This run uses the ASAP7 PDK with modified .lib files. The gates' delay, capacitance and power values were changed, so the results differ from those of the original ASAP7. The other PDK files (.lef, .gds, wire RC) are unchanged.

<file path="config.mk">
export PLATFORM = asap7
export DESIGN_NAME = irq_sequencer_flat
export DESIGN_NICKNAME = d
export VERILOG_FILES = /design/src/rtl/irq_pkg.sv /design/src/rtl/irq_sequencer_if.sv /design/src/rtl/irq_prio_enc.sv /design/src/rtl/irq_sequencer.sv /design/src/flat_wrapper.sv
export SDC_FILE = /design/constraint.sdc
export NUM_CORES = 1
export LEC_CHECK = 0
export BUFFER_PORTS_ARGS = -buffer_cell BUFx4_ASAP7_75t_R
export CORE_ASPECT_RATIO = 0.7
export CORE_MARGIN = 1.2
export CORE_UTILIZATION = 40
export CORNER = TC
export CTS_BUF_LIST = BUFx4_ASAP7_75t_R BUFx8_ASAP7_75t_R
export DETAILED_ROUTE_END_ITERATION = 10
export PLACE_DENSITY_LB_ADDON = 0.15
export SETUP_SLACK_MARGIN = 50.0
export SKIP_LAST_GASP = 1
export SLEW_MARGIN = 0
export SYNTH_ARGS = -nofsm -noshare
export SYNTH_HDL_FRONTEND = slang
export SYNTH_SLANG_ARGS = --single-unit
export TC_NLDM_LIB_FILES = /design/modified/asap7sc7p5t_AO_RVT_TT_nldm_211120.lib /design/modified/asap7sc7p5t_INVBUF_RVT_TT_nldm_220122.lib /design/modified/asap7sc7p5t_OA_RVT_TT_nldm_211120.lib /design/modified/asap7sc7p5t_SIMPLE_RVT_TT_nldm_211120.lib /design/modified/asap7sc7p5t_SEQ_RVT_TT_nldm_220123.lib
</file>
<file path="constraint.sdc">
# times in ps, capacitances in fF
create_clock -name clock -period 190 [get_ports clock]
set_clock_uncertainty 20 [all_clocks]
set_input_delay 38 -clock clock [delete_from_list [all_inputs] [get_ports clock]]
set_output_delay 38 -clock clock [all_outputs]
set_load 5 [all_outputs]
</file>
<file path="src/rtl/irq_pkg.sv">
// irq_pkg: shared types and constants for the interrupt sequencer.
//   irq_state_e   - sequencer FSM states (IDLE, REQ, SERVICE)
//   IRQ_W, VEC_W  - mask/source bus width and vector width
//   VBASE_DEF, VSTRIDE_DEF - default vector placement (one JMP slot per source)
//   irq_vec_calc  - vector address for a source index, modulo 2**VEC_W
package irq_pkg;

    localparam int IRQ_W = 8;
    localparam int VEC_W = 8;

    localparam logic [VEC_W-1:0] VBASE_DEF   = 8'd2;
    localparam logic [VEC_W-1:0] VSTRIDE_DEF = 8'd2;

    typedef enum logic [1:0] {
        IDLE    = 2'd0,
        REQ     = 2'd1,
        SERVICE = 2'd2
    } irq_state_e;

    function automatic logic [VEC_W-1:0] irq_vec_calc(
        input logic [VEC_W-1:0] base,
        input logic [VEC_W-1:0] stride,
        input logic [2:0]       idx
    );
        logic [VEC_W-1:0] offs;
        // Truncation to VEC_W bits gives the intended wrap-around.
        offs = stride * {{(VEC_W-3){1'b0}}, idx};
        return base + offs;
    endfunction

endpackage

</file>
<file path="src/rtl/irq_sequencer_if.sv">
// irq_sequencer_if: CPU <-> interrupt sequencer bus.
//   irq_req / irq_vec       - request and vector from the sequencer
//   irq_ack / eoi           - accept vector / end of service routine
//   ei / di                 - global enable / disable pulses
//   mask_we / mask_wdata    - mask register write port
// master = CPU side, slave = sequencer side.
interface irq_sequencer_if;
    import irq_pkg::*;

    logic             irq_req;
    logic [VEC_W-1:0] irq_vec;
    logic             irq_ack;
    logic             eoi;
    logic             ei;
    logic             di;
    logic             mask_we;
    logic [IRQ_W-1:0] mask_wdata;

    modport master (
        input  irq_req, irq_vec,
        output irq_ack, eoi, ei, di, mask_we, mask_wdata
    );

    modport slave (
        output irq_req, irq_vec,
        input  irq_ack, eoi, ei, di, mask_we, mask_wdata
    );

endinterface

</file>
<file path="src/rtl/irq_prio_enc.sv">
// irq_prio_enc: combinational priority encoder, highest set index wins.
//   req - request vector (N_SRC bits)
//   idx - index of the highest set bit (0 when none set)
//   any - at least one bit of req is set
module irq_prio_enc #(
    parameter int N_SRC = 8
) (
    input  logic [N_SRC-1:0] req,
    output logic [2:0]       idx,
    output logic             any
);

    // Ascending scan: later (higher) hits overwrite earlier ones.
    always_comb begin
        idx = '0;
        any = 1'b0;
        for (int i = 0; i < N_SRC; i++) begin
            if (req[i]) begin
                idx = 3'(i);
                any = 1'b1;
            end
        end
    end

endmodule

</file>
<file path="src/rtl/irq_sequencer.sv">
// irq_sequencer: synchronises and edge-detects up to 8 interrupt sources,
// keeps them pending under a CPU mask, and hands one vector at a time to the
// CPU fetch unit over a req/ack handshake. No nesting: a new request waits
// for end-of-interrupt.
//   clock, rst   - step clock, asynchronous active-low reset
//   src          - raw asynchronous sources, active-high
//   bus          - CPU bus (req/vec out; ack, eoi, ei, di, mask write in)
//   pending      - pending register
//   mask         - current mask (1 = enabled)
//   ie           - global interrupt enable
//   in_service   - handler active
//
// state   | meaning
// IDLE    | waiting for ie and an unmasked pending source
// REQ     | irq_req up with a latched vector, waiting for irq_ack
// SERVICE | handler running, waiting for eoi
module irq_sequencer
    import irq_pkg::*;
#(
    parameter int               N_SRC    = 8,
    parameter logic [VEC_W-1:0] VBASE    = VBASE_DEF,
    parameter logic [VEC_W-1:0] VSTRIDE  = VSTRIDE_DEF,
    parameter logic [IRQ_W-1:0] MASK_RST = 8'hFF
) (
    input  logic              clock,
    input  logic              rst,
    input  logic [N_SRC-1:0]  src,
    irq_sequencer_if.slave    bus,
    output logic [N_SRC-1:0]  pending,
    output logic [IRQ_W-1:0]  mask,
    output logic              ie,
    output logic              in_service
);

    irq_state_e       state_q, state_d;
    logic [N_SRC-1:0] sync1_q, sync1_d;
    logic [N_SRC-1:0] sync2_q, sync2_d;
    logic [N_SRC-1:0] hist_q, hist_d;
    logic [N_SRC-1:0] pending_q, pending_d;
    logic [IRQ_W-1:0] mask_q, mask_d;
    logic             ie_q, ie_d;
    logic             in_service_q, in_service_d;
    logic [2:0]       idx_q, idx_d;
    logic             irq_req_q, irq_req_d;
    logic [VEC_W-1:0] irq_vec_q, irq_vec_d;

    logic [N_SRC-1:0] rise;
    logic [N_SRC-1:0] clr;
    logic [N_SRC-1:0] armed;
    logic [2:0]       enc_idx;
    logic             enc_any;

    assign rise  = sync2_q & ~hist_q;
    assign armed = pending_q & mask_q[N_SRC-1:0];

    irq_prio_enc #(
        .N_SRC (N_SRC)
    ) u_prio_enc (
        .req (armed),
        .idx (enc_idx),
        .any (enc_any)
    );

    always_comb begin
        sync1_d      = src;
        sync2_d      = sync1_q;
        hist_d       = sync2_q;
        state_d      = state_q;
        idx_d        = idx_q;
        irq_req_d    = irq_req_q;
        irq_vec_d    = irq_vec_q;
        in_service_d = in_service_q;
        clr          = '0;
        mask_d       = bus.mask_we ? bus.mask_wdata : mask_q;

        // di after ei so a simultaneous pair leaves ie cleared.
        ie_d = ie_q;
        if (bus.ei) ie_d = 1'b1;
        if (bus.di) ie_d = 1'b0;

        unique case (state_q)
            IDLE: begin
                if (ie_q && enc_any) begin
                    state_d   = REQ;
                    idx_d     = enc_idx;
                    irq_vec_d = irq_vec_calc(VBASE, VSTRIDE, enc_idx);
                    irq_req_d = 1'b1;
                end
            end
            REQ: begin
                // Ack takes precedence over a withdraw in the same cycle.
                if (bus.irq_ack) begin
                    for (int i = 0; i < N_SRC; i++) begin
                        clr[i] = (idx_q == 3'(i));
                    end
                    irq_req_d    = 1'b0;
                    ie_d         = 1'b0;
                    in_service_d = 1'b1;
                    state_d      = SERVICE;
                end else if (bus.di || !mask_q[idx_q]) begin
                    irq_req_d = 1'b0;
                    state_d   = IDLE;
                end
            end
            SERVICE: begin
                if (bus.eoi) begin
                    in_service_d = 1'b0;
                    ie_d         = 1'b1;
                    state_d      = IDLE;
                end
            end
            default: begin
                irq_req_d    = 1'b0;
                in_service_d = 1'b0;
                state_d      = IDLE;
            end
        endcase

        // A fresh edge on the granted source survives its own ack.
        pending_d = (pending_q & ~clr) | rise;
    end

    always_ff @(posedge clock or negedge rst) begin
        if (!rst) begin
            state_q      <= IDLE;
            sync1_q      <= '0;
            sync2_q      <= '0;
            hist_q       <= '0;
            pending_q    <= '0;
            mask_q       <= MASK_RST;
            ie_q         <= 1'b1;
            in_service_q <= 1'b0;
            idx_q        <= '0;
            irq_req_q    <= 1'b0;
            irq_vec_q    <= '0;
        end else begin
            state_q      <= state_d;
            sync1_q      <= sync1_d;
            sync2_q      <= sync2_d;
            hist_q       <= hist_d;
            pending_q    <= pending_d;
            mask_q       <= mask_d;
            ie_q         <= ie_d;
            in_service_q <= in_service_d;
            idx_q        <= idx_d;
            irq_req_q    <= irq_req_d;
            irq_vec_q    <= irq_vec_d;
        end
    end

    assign bus.irq_req = irq_req_q;
    assign bus.irq_vec = irq_vec_q;
    assign pending     = pending_q;
    assign mask        = mask_q;
    assign ie          = ie_q;
    assign in_service  = in_service_q;

endmodule

</file>
<file path="src/flat_wrapper.sv">
// flat-port wrapper written by rule: the top's interface ports become plain ports
module irq_sequencer_flat import irq_pkg::*;
#(
    parameter int               N_SRC    = 8,
    parameter logic [VEC_W-1:0] VBASE    = VBASE_DEF,
    parameter logic [VEC_W-1:0] VSTRIDE  = VSTRIDE_DEF,
    parameter logic [IRQ_W-1:0] MASK_RST = 8'hFF
)
  (clock, rst, src, pending, mask, ie, in_service, bus_irq_req, bus_irq_vec, bus_irq_ack, bus_eoi, bus_ei, bus_di, bus_mask_we, bus_mask_wdata);
  irq_sequencer_if bus_i ();
  input  logic clock;
  input  logic rst;
  input  logic [N_SRC-1:0] src;
  output logic [N_SRC-1:0] pending;
  output logic [IRQ_W-1:0] mask;
  output logic ie;
  output logic in_service;
  output wire logic [$bits(bus_i.irq_req)-1:0] bus_irq_req;
  output wire logic [$bits(bus_i.irq_vec)-1:0] bus_irq_vec;
  input wire logic [$bits(bus_i.irq_ack)-1:0] bus_irq_ack;
  input wire logic [$bits(bus_i.eoi)-1:0] bus_eoi;
  input wire logic [$bits(bus_i.ei)-1:0] bus_ei;
  input wire logic [$bits(bus_i.di)-1:0] bus_di;
  input wire logic [$bits(bus_i.mask_we)-1:0] bus_mask_we;
  input wire logic [$bits(bus_i.mask_wdata)-1:0] bus_mask_wdata;
  assign bus_irq_req = bus_i.irq_req;
  assign bus_irq_vec = bus_i.irq_vec;
  assign bus_i.irq_ack = bus_irq_ack;
  assign bus_i.eoi = bus_eoi;
  assign bus_i.ei = bus_ei;
  assign bus_i.di = bus_di;
  assign bus_i.mask_we = bus_mask_we;
  assign bus_i.mask_wdata = bus_mask_wdata;
  irq_sequencer #(.N_SRC(N_SRC), .VBASE(VBASE), .VSTRIDE(VSTRIDE), .MASK_RST(MASK_RST)) u_core (.clock(clock), .rst(rst), .src(src), .bus(bus_i), .pending(pending), .mask(mask), .ie(ie), .in_service(in_service));
endmodule
</file>
<file path="asap7_excerpts/config.mk">
# From asap7/config.mk (excerpt)
# The design's config.mk overrides what is set with ?=.
export DONT_USE_CELLS          = *x1p*_ASAP7* *xp*_ASAP7*
export DONT_USE_CELLS          += SDF* ICG*
export MIN_ROUTING_LAYER       ?= M2
export MIN_CLK_ROUTING_LAYER   ?= M4
export MAX_ROUTING_LAYER       ?= M7
</file>
<file path="asap7_excerpts/tech.lef">
# From asap7/lef/asap7_tech_1x_201209.lef (excerpt)
LAYER M2
  TYPE ROUTING ;
  DIRECTION HORIZONTAL ;
  WIDTH 0.018 ;
  PITCH 0.045 0.036 ;
END M2
LAYER M3
  TYPE ROUTING ;
  DIRECTION VERTICAL ;
  PITCH 0.036 ;
  WIDTH 0.018 ;
END M3
LAYER M4
  TYPE ROUTING ;
  DIRECTION HORIZONTAL ;
  PITCH 0.048 ;
  WIDTH 0.024 ;
END M4
LAYER M5
  TYPE ROUTING ;
  DIRECTION VERTICAL ;
  PITCH 0.048 ;
  WIDTH 0.024 ;
END M5
LAYER M6
  TYPE ROUTING ;
  DIRECTION HORIZONTAL ;
  PITCH 0.064 ;
  WIDTH 0.032 ;
END M6
LAYER M7
  TYPE ROUTING ;
  DIRECTION VERTICAL ;
  PITCH 0.064 ;
  WIDTH 0.032 ;
  TYPE ROUTING ;
  DIRECTION VERTICAL ;
END M7
# From asap7/lef/asap7sc7p5t_28_R_1x_220121a.lef (excerpt)
SITE asap7sc7p5t
  CLASS CORE ;
  SIZE 0.054 BY 0.270 ;
END asap7sc7p5t
</file>
<file path="asap7_excerpts/setRC.tcl">
# From asap7/setRC.tcl (excerpt)
# Resistance in kohm and capacitance in fF, per um of wire. Final timing uses extracted values instead.
set_layer_rc -layer M2 -resistance 4.62311E-02 -capacitance 1.84542E-01
set_layer_rc -layer M3 -resistance 3.63251E-02 -capacitance 1.53955E-01
set_layer_rc -layer M4 -resistance 2.03083E-02 -capacitance 1.89434E-01
set_layer_rc -layer M5 -resistance 1.93005E-02 -capacitance 1.71593E-01
set_layer_rc -layer M6 -resistance 1.18619E-02 -capacitance 1.76146E-01
set_layer_rc -layer M7 -resistance 1.25311E-02 -capacitance 1.47030E-01
set_wire_rc -signal -resistance 3.23151E-02 -capacitance 1.73323E-01
set_wire_rc -clock -resistance 5.13971E-02 -capacitance 1.44549E-01
</file>
<file path="asap7_excerpts/modified/cells.lib">
/* modified .lib: these are not the original PDK's values */
/* An excerpt, not the whole library; the values are the modified ones that the flow read. Cells:
   for some kinds of gate, the type with the most instances after synthesis of the first run. Some
   cells of the worst setup path after layout of the first run are included. Some of that path's
   arcs have their delay table, with only the index points near the path's slews and loads. Where
   several tables fit an arc's edges, the slowest sets its delay; tables that set no delay on this
   path are left out. The other tables are samples, cut to their first index points. All files have
   the units and conditions of the first. Other cells, attributes and tables are omitted. */
/* /design/modified/asap7sc7p5t_AO_RVT_TT_nldm_211120.lib (modified) */
library (asap7sc7p5t_AO_RVT_TT_nldm_211120) {
  delay_model : table_lookup;
  capacitive_load_unit (1,ff);
  leakage_power_unit : "1pW";
  time_unit : "1ps";
  voltage_unit : "1V";
  input_threshold_pct_fall : 50;
  input_threshold_pct_rise : 50;
  nom_voltage : 0.7;
  output_threshold_pct_fall : 50;
  output_threshold_pct_rise : 50;
  slew_lower_threshold_pct_fall : 10;
  slew_lower_threshold_pct_rise : 10;
  slew_upper_threshold_pct_fall : 90;
  slew_upper_threshold_pct_rise : 90;
  lu_table_template (delay_template_7x7_x1) {
    variable_1 : input_net_transition;
    variable_2 : total_output_net_capacitance;
  }
  power_lut_template (power_template_7x7_x1) {
    variable_1 : input_transition_time;
    variable_2 : total_output_net_capacitance;
  }
  cell (AO21x1_ASAP7_75t_R) {
    area : 0.08748;
    leakage_power () {
      value : 128.613;
    }
    pin (Y) {
      direction : output;
      function : "(A1 * A2) + (B)";
      max_capacitance : 46.08;
      internal_power () {
        related_pin : "B";
        when : "(!A1 * !A2)";
        rise_power (power_template_7x7_x1) {
          index_1 ("5, 10, 20");
          index_2 ("0.72, 1.44");
          values ( \
            "0.146554, 0.152433", \
            "0.140522, 0.146069", \
            "0.134612, 0.139287" \
          );
        }
      }
    }
    pin (A1) {
      direction : input;
      capacitance : 0.533784;
      rise_capacitance : 0.533784;
      fall_capacitance : 0.52558;
    }
    pin (A2) {
      direction : input;
      capacitance : 0.547219;
      rise_capacitance : 0.547219;
      fall_capacitance : 0.546826;
    }
    pin (B) {
      direction : input;
      capacitance : 0.547908;
      rise_capacitance : 0.54193;
      fall_capacitance : 0.547908;
    }
  }
  cell (AOI21x1_ASAP7_75t_R) {
    area : 0.11664;
    pin (Y) {
      direction : output;
      function : "(!A1 * !B) + (!A2 * !B)";
      max_capacitance : 23.04;
      timing () {
        related_pin : "B";
        timing_sense : negative_unate;
        timing_type : combinational;
        when : "(A1 * !A2)";
        cell_rise (delay_template_7x7_x1) {
          index_1 ("10, 20");
          index_2 ("0.36, 0.72, 1.44");
          values ( \
            "5.66759, 6.46476, 8.08511", \
            "7.19241, 8.18433, 9.85771" \
          );
        }
      }
    }
    pin (A1) {
      direction : input;
      capacitance : 1.06802;
      rise_capacitance : 1.05488;
      fall_capacitance : 1.06802;
    }
    pin (A2) {
      direction : input;
      capacitance : 0.924757;
      rise_capacitance : 0.924757;
      fall_capacitance : 0.923966;
    }
    pin (B) {
      direction : input;
      capacitance : 1.089;
      rise_capacitance : 1.089;
      fall_capacitance : 1.0871;
    }
  }
}
/* /design/modified/asap7sc7p5t_INVBUF_RVT_TT_nldm_220122.lib (modified) */
library (asap7sc7p5t_INVBUF_RVT_TT_nldm_211120) {
  lu_table_template (delay_template_7x7_x1) {
    variable_1 : input_net_transition;
    variable_2 : total_output_net_capacitance;
  }
  power_lut_template (power_template_7x7_x1) {
    variable_1 : input_transition_time;
    variable_2 : total_output_net_capacitance;
  }
  cell (BUFx2_ASAP7_75t_R) {
    area : 0.0729;
    leakage_power () {
      value : 193.725;
    }
    pin (Y) {
      direction : output;
      function : "A";
      max_capacitance : 92.16;
    }
    pin (A) {
      direction : input;
      capacitance : 0.587707;
      rise_capacitance : 0.587707;
      fall_capacitance : 0.587653;
    }
  }
  cell (BUFx3_ASAP7_75t_R) {
    area : 0.08748;
    pin (Y) {
      direction : output;
      function : "A";
      max_capacitance : 92.16;
      timing () {
        related_pin : "A";
        timing_sense : positive_unate;
        timing_type : combinational;
        cell_fall (delay_template_7x7_x1) {
          index_1 ("10, 20, 40");
          index_2 ("2.88, 5.76");
          values ( \
            "10.9002, 12.8915", \
            "12.8453, 14.8256", \
            "16.1955, 18.2415" \
          );
        }
      }
    }
    pin (A) {
      direction : input;
      capacitance : 0.692549;
      rise_capacitance : 0.692549;
      fall_capacitance : 0.692523;
    }
  }
  cell (INVx1_ASAP7_75t_R) {
    area : 0.04374;
    leakage_power () {
      value : 53.7167;
    }
    pin (Y) {
      direction : output;
      function : "!A";
      max_capacitance : 46.08;
      timing () {
        related_pin : "A";
        timing_sense : negative_unate;
        timing_type : combinational;
        cell_rise (delay_template_7x7_x1) {
          index_1 ("5, 10, 20");
          index_2 ("0.72, 1.44, 2.88");
          values ( \
            "3.66079, 5.21586, 8.25502", \
            "4.61066, 6.15643, 9.17584", \
            "6.1444, 8.09236, 11.2172" \
          );
        }
      }
      internal_power () {
        related_pin : "A";
        rise_power (power_template_7x7_x1) {
          index_1 ("5, 10");
          index_2 ("0.72, 1.44, 2.88");
          values ( \
            "0.138597, 0.142223, 0.144673", \
            "0.13251, 0.135931, 0.136979" \
          );
        }
      }
    }
    pin (A) {
      direction : input;
      capacitance : 0.756312;
      rise_capacitance : 0.756312;
      fall_capacitance : 0.755969;
    }
  }
}
/* /design/modified/asap7sc7p5t_OA_RVT_TT_nldm_211120.lib (modified) */
library (asap7sc7p5t_OA_RVT_TT_nldm_211120) {
  lu_table_template (delay_template_7x7_x1) {
    variable_1 : input_net_transition;
    variable_2 : total_output_net_capacitance;
  }
  cell (OA211x2_ASAP7_75t_R) {
    area : 0.11664;
    pin (Y) {
      direction : output;
      function : "(A1 * B * C) + (A2 * B * C)";
      max_capacitance : 92.16;
      timing () {
        related_pin : "B";
        timing_sense : positive_unate;
        timing_type : combinational;
        when : "(A1 * A2 * C)";
        cell_fall (delay_template_7x7_x1) {
          index_1 ("5, 10");
          index_2 ("1.44, 2.88");
          values ( \
            "21.7558, 24.2414", \
            "22.8379, 25.3444" \
          );
        }
      }
    }
    pin (A1) {
      direction : input;
      capacitance : 0.453926;
      rise_capacitance : 0.449304;
      fall_capacitance : 0.453926;
    }
    pin (A2) {
      direction : input;
      capacitance : 0.480724;
      rise_capacitance : 0.480485;
      fall_capacitance : 0.480724;
    }
    pin (B) {
      direction : input;
      capacitance : 0.366245;
      rise_capacitance : 0.366245;
      fall_capacitance : 0.360421;
    }
    pin (C) {
      direction : input;
      capacitance : 0.376142;
      rise_capacitance : 0.376142;
      fall_capacitance : 0.368146;
    }
  }
  cell (OA21x2_ASAP7_75t_R) {
    area : 0.10206;
    leakage_power () {
      value : 174.266;
    }
    pin (Y) {
      direction : output;
      function : "(A1 * B) + (A2 * B)";
      max_capacitance : 92.16;
    }
    pin (A1) {
      direction : input;
      capacitance : 0.515856;
      rise_capacitance : 0.508845;
      fall_capacitance : 0.515856;
    }
    pin (A2) {
      direction : input;
      capacitance : 0.543949;
      rise_capacitance : 0.543049;
      fall_capacitance : 0.543949;
    }
    pin (B) {
      direction : input;
      capacitance : 0.532568;
      rise_capacitance : 0.532568;
      fall_capacitance : 0.525553;
    }
  }
}
/* /design/modified/asap7sc7p5t_SIMPLE_RVT_TT_nldm_211120.lib (modified) */
library (asap7sc7p5t_SIMPLE_RVT_TT_nldm_211120) {
  lu_table_template (delay_template_7x7_x1) {
    variable_1 : input_net_transition;
    variable_2 : total_output_net_capacitance;
  }
  cell (AND3x1_ASAP7_75t_R) {
    area : 0.08748;
    leakage_power () {
      value : 125.95;
    }
    pin (Y) {
      direction : output;
      function : "(A * B * C)";
      max_capacitance : 46.08;
      timing () {
        related_pin : "A";
        timing_sense : positive_unate;
        timing_type : combinational;
        cell_rise (delay_template_7x7_x1) {
          index_1 ("5, 10");
          index_2 ("0.72, 1.44");
          values ( \
            "12.0468, 14.1271", \
            "12.7595, 14.8658" \
          );
        }
      }
    }
    pin (A) {
      direction : input;
      capacitance : 0.701808;
      rise_capacitance : 0.701031;
      fall_capacitance : 0.701808;
    }
    pin (B) {
      direction : input;
      capacitance : 0.658088;
      rise_capacitance : 0.658088;
      fall_capacitance : 0.64391;
    }
    pin (C) {
      direction : input;
      capacitance : 0.657225;
      rise_capacitance : 0.657225;
      fall_capacitance : 0.64174;
    }
  }
  cell (NAND2x1_ASAP7_75t_R) {
    area : 0.08748;
    leakage_power () {
      value : 104.008;
    }
    pin (Y) {
      direction : output;
      function : "(!A) + (!B)";
      max_capacitance : 46.08;
      timing () {
        related_pin : "A";
        timing_sense : negative_unate;
        timing_type : combinational;
        cell_rise (delay_template_7x7_x1) {
          index_1 ("5, 10, 20");
          index_2 ("0.72, 1.44");
          values ( \
            "5.81118, 7.47113", \
            "6.7718, 8.48624", \
            "8.82039, 10.5025" \
          );
        }
      }
    }
    pin (A) {
      direction : input;
      capacitance : 0.831754;
      rise_capacitance : 0.831754;
      fall_capacitance : 0.801336;
    }
    pin (B) {
      direction : input;
      capacitance : 0.831878;
      rise_capacitance : 0.830628;
      fall_capacitance : 0.831878;
    }
  }
  cell (NOR2x1_ASAP7_75t_R) {
    area : 0.08748;
    leakage_power () {
      value : 95.1928;
    }
    pin (Y) {
      direction : output;
      function : "(!A * !B)";
      max_capacitance : 46.08;
      timing () {
        related_pin : "A";
        timing_sense : negative_unate;
        timing_type : combinational;
        cell_rise (delay_template_7x7_x1) {
          index_1 ("5, 10, 20");
          index_2 ("0.72, 1.44");
          values ( \
            "5.31779, 6.92535", \
            "6.17932, 7.79957", \
            "7.54718, 9.3501" \
          );
        }
      }
    }
    pin (A) {
      direction : input;
      capacitance : 1.15156;
      rise_capacitance : 1.1083;
      fall_capacitance : 1.15156;
    }
    pin (B) {
      direction : input;
      capacitance : 1.16976;
      rise_capacitance : 1.16976;
      fall_capacitance : 1.16692;
    }
  }
  cell (OR3x1_ASAP7_75t_R) {
    area : 0.08748;
    leakage_power () {
      value : 83.9685;
    }
    pin (Y) {
      direction : output;
      function : "(A) + (B) + (C)";
      max_capacitance : 46.08;
    }
    pin (A) {
      direction : input;
      capacitance : 0.544188;
      rise_capacitance : 0.544188;
      fall_capacitance : 0.542259;
    }
    pin (B) {
      direction : input;
      capacitance : 0.508817;
      rise_capacitance : 0.498404;
      fall_capacitance : 0.508817;
    }
    pin (C) {
      direction : input;
      capacitance : 0.50908;
      rise_capacitance : 0.497695;
      fall_capacitance : 0.50908;
    }
  }
  cell (OR5x1_ASAP7_75t_R) {
    area : 0.11664;
    pin (Y) {
      direction : output;
      function : "(A) + (B) + (C) + (D) + (E)";
      max_capacitance : 46.08;
      timing () {
        related_pin : "C";
        timing_sense : positive_unate;
        timing_type : combinational;
        cell_fall (delay_template_7x7_x1) {
          index_1 ("5, 10, 20");
          index_2 ("0.72, 1.44, 2.88");
          values ( \
            "32.7064, 36.1571, 41.6664", \
            "33.5401, 36.9773, 42.5027", \
            "35.083, 38.5311, 44.0623" \
          );
        }
      }
    }
    pin (A) {
      direction : input;
      capacitance : 0.475328;
      rise_capacitance : 0.475328;
      fall_capacitance : 0.474073;
    }
    pin (B) {
      direction : input;
      capacitance : 0.432094;
      rise_capacitance : 0.421504;
      fall_capacitance : 0.432094;
    }
    pin (C) {
      direction : input;
      capacitance : 0.430566;
      rise_capacitance : 0.419672;
      fall_capacitance : 0.430566;
    }
    pin (D) {
      direction : input;
      capacitance : 0.431145;
      rise_capacitance : 0.420478;
      fall_capacitance : 0.431145;
    }
    pin (E) {
      direction : input;
      capacitance : 0.465468;
      rise_capacitance : 0.454028;
      fall_capacitance : 0.465468;
    }
  }
  cell (TIEHIx1_ASAP7_75t_R) {
    area : 0.04374;
    leakage_power () {
      value : 1.0785;
    }
    pin (H) {
      direction : output;
      function : "1";
    }
  }
}
/* /design/modified/asap7sc7p5t_SEQ_RVT_TT_nldm_220123.lib (modified) */
library (asap7sc7p5t_SEQ_RVT_TT_nldm_220123) {
  lu_table_template (delay_template_7x7) {
    variable_1 : input_net_transition;
    variable_2 : total_output_net_capacitance;
  }
  power_lut_template (passive_power_template_7x1) {
    variable_1 : input_transition_time;
  }
  cell (DFFASRHQNx1_ASAP7_75t_R) {
    area : 0.37908;
    leakage_power () {
      value : 389.549;
    }
    pin (QN) {
      direction : output;
      function : "IQN";
      max_capacitance : 46.08;
      timing () {
        related_pin : "CLK";
        timing_sense : non_unate;
        timing_type : rising_edge;
        cell_rise (delay_template_7x7) {
          index_1 ("5, 10, 20");
          index_2 ("0.72, 1.44, 2.88");
          values ( \
            "41.5417, 45.7428, 52.6513", \
            "42.9387, 47.1384, 54.0516", \
            "45.6565, 49.8703, 56.7761" \
          );
        }
      }
    }
    pin (CLK) {
      direction : input;
      capacitance : 0.416609;
      rise_capacitance : 0.416609;
      fall_capacitance : 0.414986;
      internal_power () {
        when : "(!D * !RESETN * !SETN * !QN)";
        rise_power (passive_power_template_7x1) {
          index_1 ("5, 10");
          values ( \
            "0.323087, 0.319571" \
          );
        }
      }
    }
    pin (D) {
      direction : input;
      capacitance : 0.505511;
      rise_capacitance : 0.505511;
      fall_capacitance : 0.50288;
    }
    pin (RESETN) {
      direction : input;
      capacitance : 0.665811;
      rise_capacitance : 0.665811;
      fall_capacitance : 0.663592;
    }
    pin (SETN) {
      direction : input;
      capacitance : 0.971505;
      rise_capacitance : 0.969516;
      fall_capacitance : 0.971505;
    }
    ff (IQN,IQNN) {
      clear : "!SETN";
      clocked_on : "CLK";
      next_state : "!D";
      preset : "!RESETN";
    }
  }
}
</file>
Results with the modified .lib:
### Yosys cells after proc, flatten, opt, wreduce, memory -nomap -nowiden

Cells that the tools add are included.

| operators by class | value |
|---|---|
| add/sub/neg operators | 1 |
| multipliers | 0 |
| div/mod/pow operators | 0 |
| $lt $le $gt $ge | 1 |
| equality and inequality tests | 13 |
| shift-type cells | 0 |
| muxes and demuxes | 36 |
| bitwise logic cells | 8 |
| reductions and logical operators | 9 |

Operators by type and width:

| operator | count |
|---|---|
| AND 8 bit | 3 |
| 2-to-1 mux 1 bit | 19 |
| 2-to-1 mux 3 bit | 6 |
| 2-to-1 mux 8 bit | 2 |
| NOT 8 bit | 2 |
| == test 3 bit (second input constant) | 4 |
| AND reduction 3 bit | 3 |
| 2-to-1 mux 2 bit | 4 |
| bitwise OR 8 bit | 1 |
| == test 3 x 2 -> 1 bit (second input constant) | 2 |
| case mux 1 bit (3 select lines) | 2 |
| case mux 2 bit (3 select lines) | 1 |
| adder 2 x 4 -> 5 bit (first input constant) | 1 |
| < comparator 3 x 4 -> 1 bit (second input constant) | 1 |
| != test 2 bit (second input constant) | 2 |
| binary-select mux 1 bit (select 3 bit) | 1 |
| == test 3 x 1 -> 1 bit (second input constant) | 1 |
| logical NOT 3 bit | 1 |
| != test 3 x 2 -> 1 bit (second input constant) | 1 |
| == test 2 x 1 -> 1 bit (second input constant) | 1 |
| == test 2 bit (second input constant) | 1 |
| logical NOT 2 bit | 1 |
| != test 2 x 1 -> 1 bit (second input constant) | 1 |
| NOT 1 bit | 2 |
| 5 further kinds | 5 |

| word-level totals | value |
|---|---|
| register bits after elaboration | 56 |
| bits in latches | 0 |
| memory bits (writable) | 0 |
| ROM bits | 0 |
| output and inout bits | 27 |
| logic and storage cells | 79 |
| memories kept | 0 |

### Logic depth before layout (Yosys ltp)

Gate-level depths: netlist of the first run.

| depth | value |
|---|---|
| word-level depth | 12 |
| depth in mapped cells | 6 |

### Hierarchy

From an unflattened synthesis of the first run, not the netlist that was laid out.

| unflattened totals | value |
|---|---|
| cell total of the unflattened synthesis | 212 |
| area, all modules | 32.397 µm² |

Modules (own cells, without submodules):

| module | times used | cells each | area an instance (µm²) | seq. area each (µm²) |
|---|---|---|---|---|
| irq_sequencer | 1 | 202 | 31.493 | 19.712 |
| irq_prio_enc | 1 | 10 | 0.904 | 0.000 |

### Worst setup path before layout of the first run

No wires, ideal clock.

| timing | value |
|---|---|
| path kind | reg2reg |
| from | reg u_core.mask_q[2], in the netlist u_core.mask[2] |
| to | reg u_core.irq_vec_q[2], in the netlist u_core.bus.irq_vec[2] |
| library setup time | 14.9 ps |
| arrival | 149.4 ps |
| required time | 155.1 ps |
| setup slack | 5.7 ps |
| stages on the path, launching flop included | 6 |
| buffers on the path | 1 |
| cells stage by stage | DFFASRHQNx1 > OAI22x1 > OR5x1 > BUFx3 > NAND2x1 > OA31x2 |

| between the ends | value |
|---|---|
| longest elaborated chain between the ends | 9 |
| elaborated cells between the ends (all ways) | 16 |
| classes of those cells | add/sub: 1; mux: 12; bitwise: 1; reduce/logical: 2 |

RTL lines:

| what | RTL line | source |
|---|---|---|
| from (decl) | irq_sequencer.sv:40 | `logic [IRQ_W-1:0] mask_q, mask_d;` |
| from (signal assigned) | irq_sequencer.sv:142 | `mask_q <= mask_d;` |
| AND 8 bit (*) | irq_sequencer.sv:54 | `assign armed = pending_q & mask_q[N_SRC-1:0];` |
| parallel branches: the longest is 8 deep, another holds adder 2 x 4 -> 5 bit | - |  |
| to (signal assigned) | irq_sequencer.sv:147 | `irq_vec_q <= irq_vec_d;` |
| to (decl) | irq_sequencer.sv:45 | `logic [VEC_W-1:0] irq_vec_q, irq_vec_d;` |

Mark *: on every way between the ends.
A chain may end at the register's enable or synchronous reset.

### Worst setup path in the final report of the first run

| timing | value |
|---|---|
| from | reg u_core.mask_q[5], in the netlist u_core.mask[5] |
| to | reg u_core.irq_vec_q[4], in the netlist u_core.bus.irq_vec[4] |

| between the ends | value |
|---|---|
| longest elaborated chain between the ends | 6 |
| elaborated cells between the ends (all ways) | 10 |
| classes of those cells | add/sub: 1; mux: 6; bitwise: 1; reduce/logical: 2 |

RTL lines:

| what | RTL line |
|---|---|
| AND 8 bit (*) | irq_sequencer.sv:54 |
| parallel branches: the longest is 5 deep, another holds adder 2 x 4 -> 5 bit | - |

Marked as above.

### The excerpt's cells in the synthesized netlist of the first run

Instances and area:

| library cell | count | area (µm²) |
|---|---|---|
| DFFASRHQNx1 | 52 | 19.712 |
| INVx1 | 47 | 2.056 |
| AO21x1 | 17 | 1.487 |
| NOR2x1 | 13 | 1.137 |
| BUFx2 | 9 | 0.656 |
| NAND2x1 | 6 | 0.525 |
| OA21x2 | 5 | 0.510 |
| OR3x1 | 5 | 0.437 |
| OA211x2 | 4 | 0.467 |
| OR5x1 | 4 | 0.467 |
| AND3x1 | 4 | 0.350 |
| AOI21x1 | 2 | 0.233 |
| BUFx3 | 1 | 0.087 |
| TIEHIx1 | 1 | 0.044 |
| types not in the excerpt (16) | 33 | 4.564 |
| total | 203 | 32.732 |

### Worst setup path after layout of the first run, arc by arc

Extracted parasitics: loads include the wires, and delays are computed at the effective capacitance, not at the whole load.

| launch | value |
|---|---|
| path kind | reg2reg |
| clock arrival at the launching flip-flop | 29.7 ps |

Arcs:

| library cell | arc | edges | wire delay to the input (ps) | slew at the input (ps) | fanout | load capacitance (fF) | cell delay (ps) | output arrival (ps) |
|---|---|---|---|---|---|---|---|---|
| DFFASRHQNx1 | CLK->QN | rise->rise | 0.0 | 14.5 | 2 | 1.47 | 48.5 | 78.2 |
| BUFx3 | A->Y | rise->rise | 0.1 | 21.5 | 1 | 1.08 | 10.7 | 89.0 |
| OAI22x1 | A1->Y | rise->fall | 0.1 | 4.2 | 2 | 1.23 | 6.4 | 95.5 |
| OR5x1 | C->Y | fall->fall | 0.1 | 10.8 | 1 | 0.73 | 33.7 | 129.3 |
| BUFx3 | A->Y | fall->fall | 0.1 | 12.1 | 5 | 4.43 | 12.1 | 141.5 |
| OA211x2 | B->Y | fall->fall | 0.6 | 8.6 | 2 | 1.82 | 23.1 | 165.2 |
| AOI21x1 | B->Y | fall->rise | 0.2 | 10.5 | 1 | 0.56 | 6.2 | 171.5 |

| end of the path | value |
|---|---|
| arrival | 171.6 ps |
| required time | 185.6 ps |
| setup slack | 14.0 ps |

Results with the modified .lib:
==> results by group, run 1 <==
Timing
  • Worst hold slack: 2.806 ps
  • Period minus WS final: 176.0 ps
  • Worst rel slew slack: 0.7463
  • Slew Viols, Final: 0
  • Final Hold Viols: 0
  • RSZ-0062 raised after global routing: yes
  • Fin Setup TNS: 0 ps
  • Slew at the pin closest to its max-slew limit: 81.20 ps
  • Final worst path period share: 0.9262
  • Max Clock Freq: 5683 MHz
  • Final setup fails: 0

Clock network
  • Clock transition at the registers of the reported paths: 16 ps
  • Sink Count: 52
  • Total CTS buffers: 5
  • Clk Latency, worst-skew pair: 31 ps
  • Clock Tree Buf Depth: 2
  • CTS HTree Levels: 2
  • CTS tree: done
  • CTS root buffer: BUFx4

Power
  • Clock share of power: 0.134
  • Total power: 1334 uW
  • Reg power frac: 0.343
  • Pwr/cell area: 26,800 nW/um^2
  • Gate power share: 0.523
  • Switching Share: 0.3071
  • Maximum VDD drop: 15.18 mV
  • Sw Pwr: 409.6 uW
  • Internal power: 924.1 uW
  • P_leak: 0.05094 uW

Floorplanning
  • FP Rows: 27
  • DIE AREA: 131.7 sq um
  • Initial Utilization: 0.4178
  • Core ar.: 78.34 sq um
  • DIE WIDTH: 13.21 um
  • Num ports: 50
  • Die H: 9.968 um

Synth
  • Share of the synthesized area in the top cell type: 0.6022
  • Seq cells post-synth: 52
  • Leading cell types by total area after synthesis: DFFASRHQNx1 (60%), INVx1 (6.3%), AO21x1 (4.5%)
  • FFs w/ async S/R, synth: 1.000
  • Leading area contributor after synthesis: DFFASRHQNx1
  • Synth Area per Inst: 0.1612 sq um
  • Most common cell in the netlist: DFFASRHQNx1
  • Mapped cell area: 32.73 sq um
  • Register area share after synthesis: 0.6022
  • Most frequent cells after synthesis: DFFASRHQNx1 (52), INVx1 (47), AO21x1 (17)
  • Ys Warns: 1
  • Main flop type after synthesis: DFFASRHQNx1
  • Netlist cell types: 30
  • Cells after synthesis: 203

Critical path
  • CP Class: flip-flop to flip-flop
  • Worst-path maximum fanout: 5
  • Worst EP required: 186 ps
  • Critical path launch point type: flip-flop
  • Worst Path Arrival: 172 ps
  • Setup crit end kind: flip-flop

Drt
  • Via count: 2,470
  • Iter 0 DRT Violations: 70
  • Post-route DRC: 0
  • Post-DR wirelength/cell: 1.572 um
  • DRT Pass-1 Iters: 4
  • WL final: 690 um
  • Via/cell ratio: 5.626
  • Post-route ant nets: 0

Run
  • Max Cap Violations: 0

Placed design
  • IO buf count: 45
  • Hpwl dp: 474.5 um
  • GP Congestion: 0.5414

Global routing
  • Largest net degree at the start of global routing: 52
  • First-pass GRT wire length: 1.129 mm
  • Overall routing resource usage: 0.06644
  • Gr ovfl total: 0
  • Vias in the first global route: 2,327

Final layout
  • Area Overhead vs Synth: 52.03%
  • FILL cells: 442
  • Share of cells above drive strength 1: 0.4494
  • Number of nets in the layout: 407
  • Inserted Diodes: 0

Outcome
  • Status: finished, final reports clean

Min path
  • Hold Path Class: input port to flip-flop
[path summary, 6_finish.rpt]
kind / from / slack (ps) / cells after the start / end
worst min register to register: u_core.sync1_q[0] / 15 / 1 / u_core.hist_d[0]
min in group asynchronous: rst / 5 / 3 / u_core.hist_d[2]
max in group asynchronous: rst / 97 / 3 / u_core.ie
worst max register to register: u_core.mask[5] / 14 / 6 / u_core.bus.irq_vec[4]
worst max-delay path: u_core.mask[5] / 14 / 6 / u_core.bus.irq_vec[4]
worst min-delay path: bus_eoi / 3 / 3 / u_core.in_service
[worst max-delay path, cell delays in order, from the launching register on]
cell and delay (ps):
DFFASRHQNx1 49, BUFx3 11, OAI22x1 6, OR5x1 34, BUFx3 12, OA211x2 23
AOI21x1 6
[flip-flops by register name (all words and copies together), names as in the netlist]
| register | count |
|---|---|
| u_core.bus.irq_vec | 4 |
| u_core.ie | 1 |
| u_core.mask | 8 |
| u_core.sync1_q | 8 |
| u_core.idx_q | 3 |
| u_core.hist_d | 8 |
| u_core.in_service | 1 |
| u_core.state_q | 2 |
| u_core.bus.irq_req | 1 |
| u_core.hist_q | 8 |
| u_core.pending | 8 |
[layout by cell type (no fill, tap or decap)]
cell type	n
BUFx3	55
DFFASRHQNx1	52
TIEHIx1	52
INVx1	34
BUFx4	28
BUFx2	27
BUFx6f	27
AO21x1	17
NOR2x1	13
INVx2	12
AO22x1	9
NAND2x1	5
OR3x1	5
OA21x2	5
OR5x1	4
AND3x1	4
OA211x2	4
TIELOx1	4
INVx3	3
OAI22x1	3
OR2x2	3
OR4x1	2
OA22x2	2
OA31x2	2
AO31x2	2
OAI21x1	2
AOI21x1	2
NAND2x2	1
AO222x2	1
AOI22x1	1
AO32x1	1
AND4x1	1
AO22x2	1
AOI211x1	1
[power by group through the flow]
| stage | logic, uW | registers, uW | clock network (uW) |
|---|---|---|---|
| floorplan | 339 | 478 | 0 |
| global placement | 497 | 466 | 0 |
| detailed placement | 500 | 466 | 0 |
| CTS | 678 | 458 | 182 |
| global route | 725 | 461 | 190 |
| finish | 698 | 457 | 178 |
[logic make-up (layout without fill, tap and decap cells)]
logic type	count (synthesis)	in the layout	synth area share
other	2	56	0.002673
and+or+nand+nor	38	38	0.1065
DFF	52	52	0.6022
AOI/OAI and AO/OA	53	53	0.1987
buffers and inverters	58	186	0.08998
[layer usage]
| metal | global-route usage | routed length, um |
|---|---|---|
| M2 | 0.1631 | 300 |
| M3 | 0.1239 | 318 |
| M4 | 0.02161 | 52 |
| M5 | 0.01615 | 19 |
| M6 | 0 | 0 |
| M7 | 0 | 0 |
[area by class of cell]
cell class / count / area, sq um / share of cell area
Sequential cell: 52 / 19.71 / 0.3961
Tie cell: 56 / 2.449 / 0.04922
Multi-Input combinational cell: 91 / 10.05 / 0.2019
Timing Repair Buffer: 131 / 12.96 / 0.2605
Clock buffer: 6 / 0.6124 / 0.01231
Clock inverter: 2 / 0.1458 / 0.002930
Tap cell: 54 / 1.575 / 0.03164
Inverter: 47 / 2.260 / 0.04541
[per-stage QoR]
step | area [sq um] | setup slack [ps] | std cells | util
final | 49.76 | 14.03 | 439 | 0.6352
after global placement | 41.83 | 14.12 | 361 | 0.5340
after CTS | 49.11 | 14.24 | 432 | 0.6268
after detailed placement | 41.83 | 10.79 | 361 | 0.5340
after floorplan | 35.18 | 12.08 | 257 | -
after global routing | 49.76 | 9.517 | 439 | 0.6352
[what timing repair did]
action                                  in CTS  in global routing
resized for setup                           61                  2
endpoints found under the setup margin      39                 40
pin swaps                                   13                  5
setup buffers                               37                  6
hold buffers                                26                  1
endpoints found under the hold margin       59                  2
Note: power is estimated with default switching activity, not from simulation.
==> inputs of run 2 (changes only) <==
Clock period 190 ps to 171 ps, I/O delays scaled along.
Results with the modified .lib:
==> run 2 against run 1 <==
  * The run now ends with negative setup slack unresolved
  * Sequential cell count stayed put
  * Combinational power is 24% higher
  * Maximum frequency is 0.40% lower
  * Critical path depth is 2 lower
  * Sequential power is 12% higher
  * Clock power is 13% higher
  * Worst hold slack worse by 1.8 ps
  * Register-to-register slack worse by 20 ps
==> results by group, run 2 (synthesis results as in run 1) <==
Final layout
  • Final design instance area without fill: 52.24 sq um
  • Finished Core Util: 0.6669
  • Register Area: 19.71 sq um
  • Commonest non-fill, non-tap cells in the layout: DFFASRHQNx1 (52), TIEHIx1 (52), BUFx3 (49)
  • Inserted Diodes: 0
  • Multi-input gate area: 10.25 sq um
  • Final non-filler cell total: 459
  • Area Overhead vs Synth: 59.60%
  • Number of nets in the layout: 427
  • Share of cells above drive strength 1: 0.4963
  • FILL cells: 426

Drt
  • M2 WL: 300 um
  • Via/cell ratio: 5.747
  • Post-DR wirelength/cell: 1.610 um
  • Via count: 2,638
  • Iter 0 DRT Violations: 71
  • Post-route ant nets: 0
  • DR WL M4: 63 um
  • DR WL M3: 351 um
  • WL final: 739 um
  • DRT Pass-1 Iters: 2
  • Post-route DRC: 0

Critical path
  • R2R cell count: 4
  • RR Endpoint: u_core.bus.irq_vec[4]
  • Critical path cell sequence: OAI22x1, OR5x1, OA211x2, AOI21x1
  • CP Class: flip-flop to flip-flop
  • Setup crit end kind: flip-flop
  • Number of cells on the critical path: 4
  • Worst-path maximum fanout: 3
  • Worst R2R Start: u_core.pending[7]
  • Slowest CP cell: DFFASRHQNx1
  • Worst Path Arrival: 174 ps
  • Critical Path Max Stage Delay: 54 ps
  • Critical path launch point type: flip-flop
  • Delay-heaviest family, CP: flip-flops
  • R2r setup slk: -6 ps
  • WP buf/inv: 0
  • Crit. Startpoint: u_core.pending[7]
  • Last element of the critical path: u_core.bus.irq_vec[4]
  • Worst EP required: 169 ps

Power
  • Clock share of power: 0.128
  • Pwr/cell area: 30,190 nW/um^2
  • Maximum VDD drop: 18.63 mV
  • P_leak: 0.05557 uW
  • Gate power share: 0.549
  • Reg power frac: 0.323
  • Internal power: 1096 uW
  • Total power: 1577 uW
  • Switching Share: 0.3054
  • Sw Pwr: 481.7 uW

Floorplanning
  • Num ports: 50
  • Die H: 9.968 um
  • DIE AREA: 131.7 sq um
  • FP Rows: 27
  • Initial Utilization: 0.4178
  • DIE WIDTH: 13.21 um
  • Core ar.: 78.34 sq um

Clock network
  • Total CTS buffers: 5
  • Clock transition at the registers of the reported paths: 16 ps
  • Clk Latency, worst-skew pair: 31 ps
  • Sink Count: 52
  • CTS HTree Levels: 2
  • Clock Tree Buf Depth: 2
  • CTS root buffer: BUFx4
  • CTS tree: done

Placed design
  • Hpwl dp: 492.8 um
  • IO buf count: 45
  • Cells after DPL: 364
  • GP Congestion: 0.5478
  • DP Worst Slack: -0.3395 ps
  • Placed inst area: 42.31 sq um

Timing
  • Slew at the pin closest to its max-slew limit: 79.90 ps
  • Final setup fails: 5
  • Slew Viols, Final: 0
  • Final Hold Viols: 0
  • RSZ-0062 raised after global routing: yes
  • Max Clock Freq: 5660 MHz
  • Final worst path period share: 1.033
  • Worst rel slew slack: 0.7503
  • Final setup margin: -5.677 ps
  • Period minus WS final: 176.7 ps

Min path
  • Hold Path Class: input port to flip-flop
  • HP Start: bus_mask_wdata[2]

Global routing
  • Overall routing resource usage: 0.06964
  • Gr ovfl total: 0
  • First-pass GRT wire length: 1.175 mm
  • Largest net degree at the start of global routing: 37
  • Vias in the first global route: 2,440

Outcome
  • Status: finished, violations left
  • Violated checks: negative setup slack

Run
  • Max Cap Violations: 0
-- run 2: final cells by class --
cell class,count,share of cell area
sequential,52,0.3773
timing repair buffer,151,0.2905
multi-input combinational,91,0.1962
tie,56,0.04689
inverter,47,0.04438
tap,54,0.03014
clock buffer,6,0.01172
clock inverter,2,0.002791
-- run 2: stage by stage --
stage	TNS (ps)	hold WS [ps]
4_1_cts	-7.126	0.04898
3_5_place_dp	-0.3395	15.50
2_1_floorplan	-23.22	-7.401
5_1_grt	-48.48	0.1189
3_3_place_gp	0	15.31
6_report	-17.72	1.029
-- run 2: worst min-delay path, cell delays in order --
cell	delay (ps)
BUFx2	8
BUFx4	12
AO21x1	10
-- run 2: how the worst min path moves through the flow --
stage | depth (start not counted) | slack, ps | endpoint
6_report | 3 | 1 | u_core.mask[2]
5_1_grt | 3 | 0.1 | u_core.mask[2]
4_1_cts | 3 | 0.05 | u_core.sync1_q[6]
3_5_place_dp | 1 | 16 | u_core.hist_d[0]
3_3_place_gp | 1 | 15 | u_core.hist_d[7]
2_1_floorplan | 0 | -7 | u_core.ie
-- run 2: power by group through the flow --
stage	clock network [uW]	logic, uW	registers [uW]
4_1_cts	204	777	511
5_1_grt	216	893	514
6_report	202	865	510
3_3_place_gp	0	560	527
2_1_floorplan	0	380	535
3_5_place_dp	0	565	527
-- run 2: metal layers --
metal | part of all wire | track usage
M7 | 0 | 0
M6 | 0 | 0
M5 | 0.032 | 0.02249
M4 | 0.085 | 0.02516
M3 | 0.47 | 0.1349
M2 | 0.41 | 0.1578
-- run 2: timing repair --
item,CTS,global route
hold buffers,28,13
setup buffers,31,15
setup endpoints to repair,43,50
resized for setup,61,21
hold endpoints to repair,64,12
pin swaps,14,13
==> inputs of run 3 (changes only) <==
Settings changed: SETUP_SLACK_MARGIN 50.0 to default.
Results with the modified .lib:
==> run 3 against run 2 <==
  * The flow finishes with violations (negative hold slack, negative setup slack)
  * Setup slack improved by 3.4 ps
  * Power is 14% lower
  * Clock power is essentially flat
  * Critical path depth is the same
  * Largest power group unchanged
  * Highest routed layer unchanged
==> results by group, run 3 (synthesis results as in run 1) <==
Outcome
  • Status: finished, violations left
  • Violated checks: negative hold slack, negative setup slack

Drt
  • DR WL M3: 295 um
  • DRT Pass-1 Iters: 2
  • Post-DR wirelength/cell: 1.596 um
  • Top sig layer: M5
  • Post-route ant nets: 0
  • Post-route DRC: 0
  • M2 WL: 297 um
  • Via count: 2,418
  • Iter 0 DRT Violations: 87
  • Via/cell ratio: 5.716
  • WL final: 675 um
  • DR WL M4: 59 um

Critical path
  • R2R cell count: 4
  • R2r setup slk: -2 ps
  • Worst EP required: 167 ps
  • Worst R2R Start: u_core.pending[1]
  • Critical path cell sequence: NOR2x1, OR5x1, OA211x2, AOI21x1
  • Crit. Startpoint: u_core.pending[1]
  • Worst Path Arrival: 169 ps
  • RR Endpoint: u_core.bus.irq_vec[4]
  • CP Class: flip-flop to flip-flop
  • Worst-path maximum fanout: 3
  • Critical Path Max Stage Delay: 52 ps
  • Last element of the critical path: u_core.bus.irq_vec[4]
  • Setup crit end kind: flip-flop
  • Slowest CP cell: DFFASRHQNx1
  • Critical path launch point type: flip-flop

Power
  • Pwr/cell area: 28,450 nW/um^2
  • Total power: 1349 uW
  • Maximum VDD drop: 12.50 mV
  • P_leak: 0.04380 uW

Timing
  • Final setup margin: -2.276 ps
  • Max Clock Freq: 5771 MHz
  • Slew Viols, Final: 0
  • Worst rel slew slack: 0.8076
  • RSZ-0062 raised after global routing: yes
  • Final worst path period share: 1.013
  • Final setup fails: 3
  • Final Hold Viols: 2
  • Period minus WS final: 173.3 ps
  • Slew at the pin closest to its max-slew limit: 61.58 ps
  • Fin Setup TNS: -4.503 ps
  • Worst hold slack: -0.2859 ps

Final layout
  • Commonest non-fill, non-tap cells in the layout: DFFASRHQNx1 (52), TIEHIx1 (52), BUFx4 (39)
  • Final design instance area without fill: 47.41 sq um
  • Area Overhead vs Synth: 44.86%
  • Share of cells above drive strength 1: 0.4201
  • Number of nets in the layout: 391
  • Inserted Diodes: 0

Global routing
  • Largest net degree at the start of global routing: 36
  • Overall routing resource usage: 0.06399
  • First-pass GRT wire length: 1.098 mm
  • Vias in the first global route: 2,260
  • Gr ovfl total: 0

Placed design
  • GP Congestion: 0.5399
  • Placed inst area: 42.21 sq um
  • DP Worst Slack: 1.430 ps
  • Hpwl dp: 479.8 um
  • IO buf count: 45

Clock network
  • CTS root buffer: BUFx4
  • Total CTS buffers: 5
  • Sink Count: 52
  • Clk Latency, worst-skew pair: 31 ps
  • CTS HTree Levels: 2
  • CTS tree: done
  • Clock transition at the registers of the reported paths: 15 ps
  • Clock Tree Buf Depth: 2

Floorplanning
  • Die H: 9.968 um
  • Initial Utilization: 0.4178
  • Num ports: 50
  • FP Rows: 27
  • Core ar.: 78.34 sq um
  • DIE WIDTH: 13.21 um
  • DIE AREA: 131.7 sq um

Run
  • Max Cap Violations: 0

Min path
  • Hold Path Class: input port to async pin
-- run 3: through the flow --
step                      hold WS, ps  instances    util
after global placement          15.21        364  0.5388
after global routing           0.3375        423  0.6052
after CTS                      0.2152        411  0.5879
after floorplan                -7.401        257       -
after detailed placement        15.43        364  0.5388
final                         -0.2859        423  0.6052
-- run 3: area by class of cell --
| class | instances | area (sq um) |
|---|---|---|
| Timing Repair Buffer | 115 | 10.61 |
| Clock buffer | 6 | 0.6124 |
| Tap cell | 54 | 1.575 |
| Inverter | 47 | 2.187 |
| Tie cell | 56 | 2.449 |
| Clock inverter | 2 | 0.1458 |
| Fill cell | 403 | 30.92 |
| Multi-Input combinational cell | 91 | 10.12 |
| Sequential cell | 52 | 19.71 |
-- run 3: what timing repair did --
action,in CTS,in global routing
pin swaps,1,5
gates resized for setup,6,20
endpoints found under the setup margin,13,22
setup buffers,11,5
hold buffers,28,7
hold endpoints to repair,64,7
-- run 3: worst min path at each step --
stage | startpoint | end | depth (start not counted)
3_3_place_gp | u_core.sync1_q[6] | u_core.hist_d[6] | 1
4_1_cts | src[6] | u_core.sync1_q[6] | 3
5_1_grt | src[5] | u_core.sync1_q[5] | 3
3_5_place_dp | u_core.sync1_q[6] | u_core.hist_d[6] | 1
6_report | rst | u_core.pending[2] | 3
2_1_floorplan | rst | u_core.ie | 0
-- run 3: power by group --
group / internal (uW) / switching, uW
clock: 89.2 / 112
combinational: 352 / 282
sequential: 477 / 37.1
total: 918 / 431
-- run 3: worst max-delay path, delay by kind of cell, from the launching register on --
kind	cells	cell delay (ps)
flip-flops	1	52
AND/OR/NAND/NOR	2	53
AO/OA/AOI/OAI	2	33
-- run 3: routing by layer --
layer	vias up	GRT usage
M7	-	0
M6	0	0
M5	0	0.01742
M4	23	0.02220
M3	131	0.1112
M2	1332	0.1637
M1	932	-
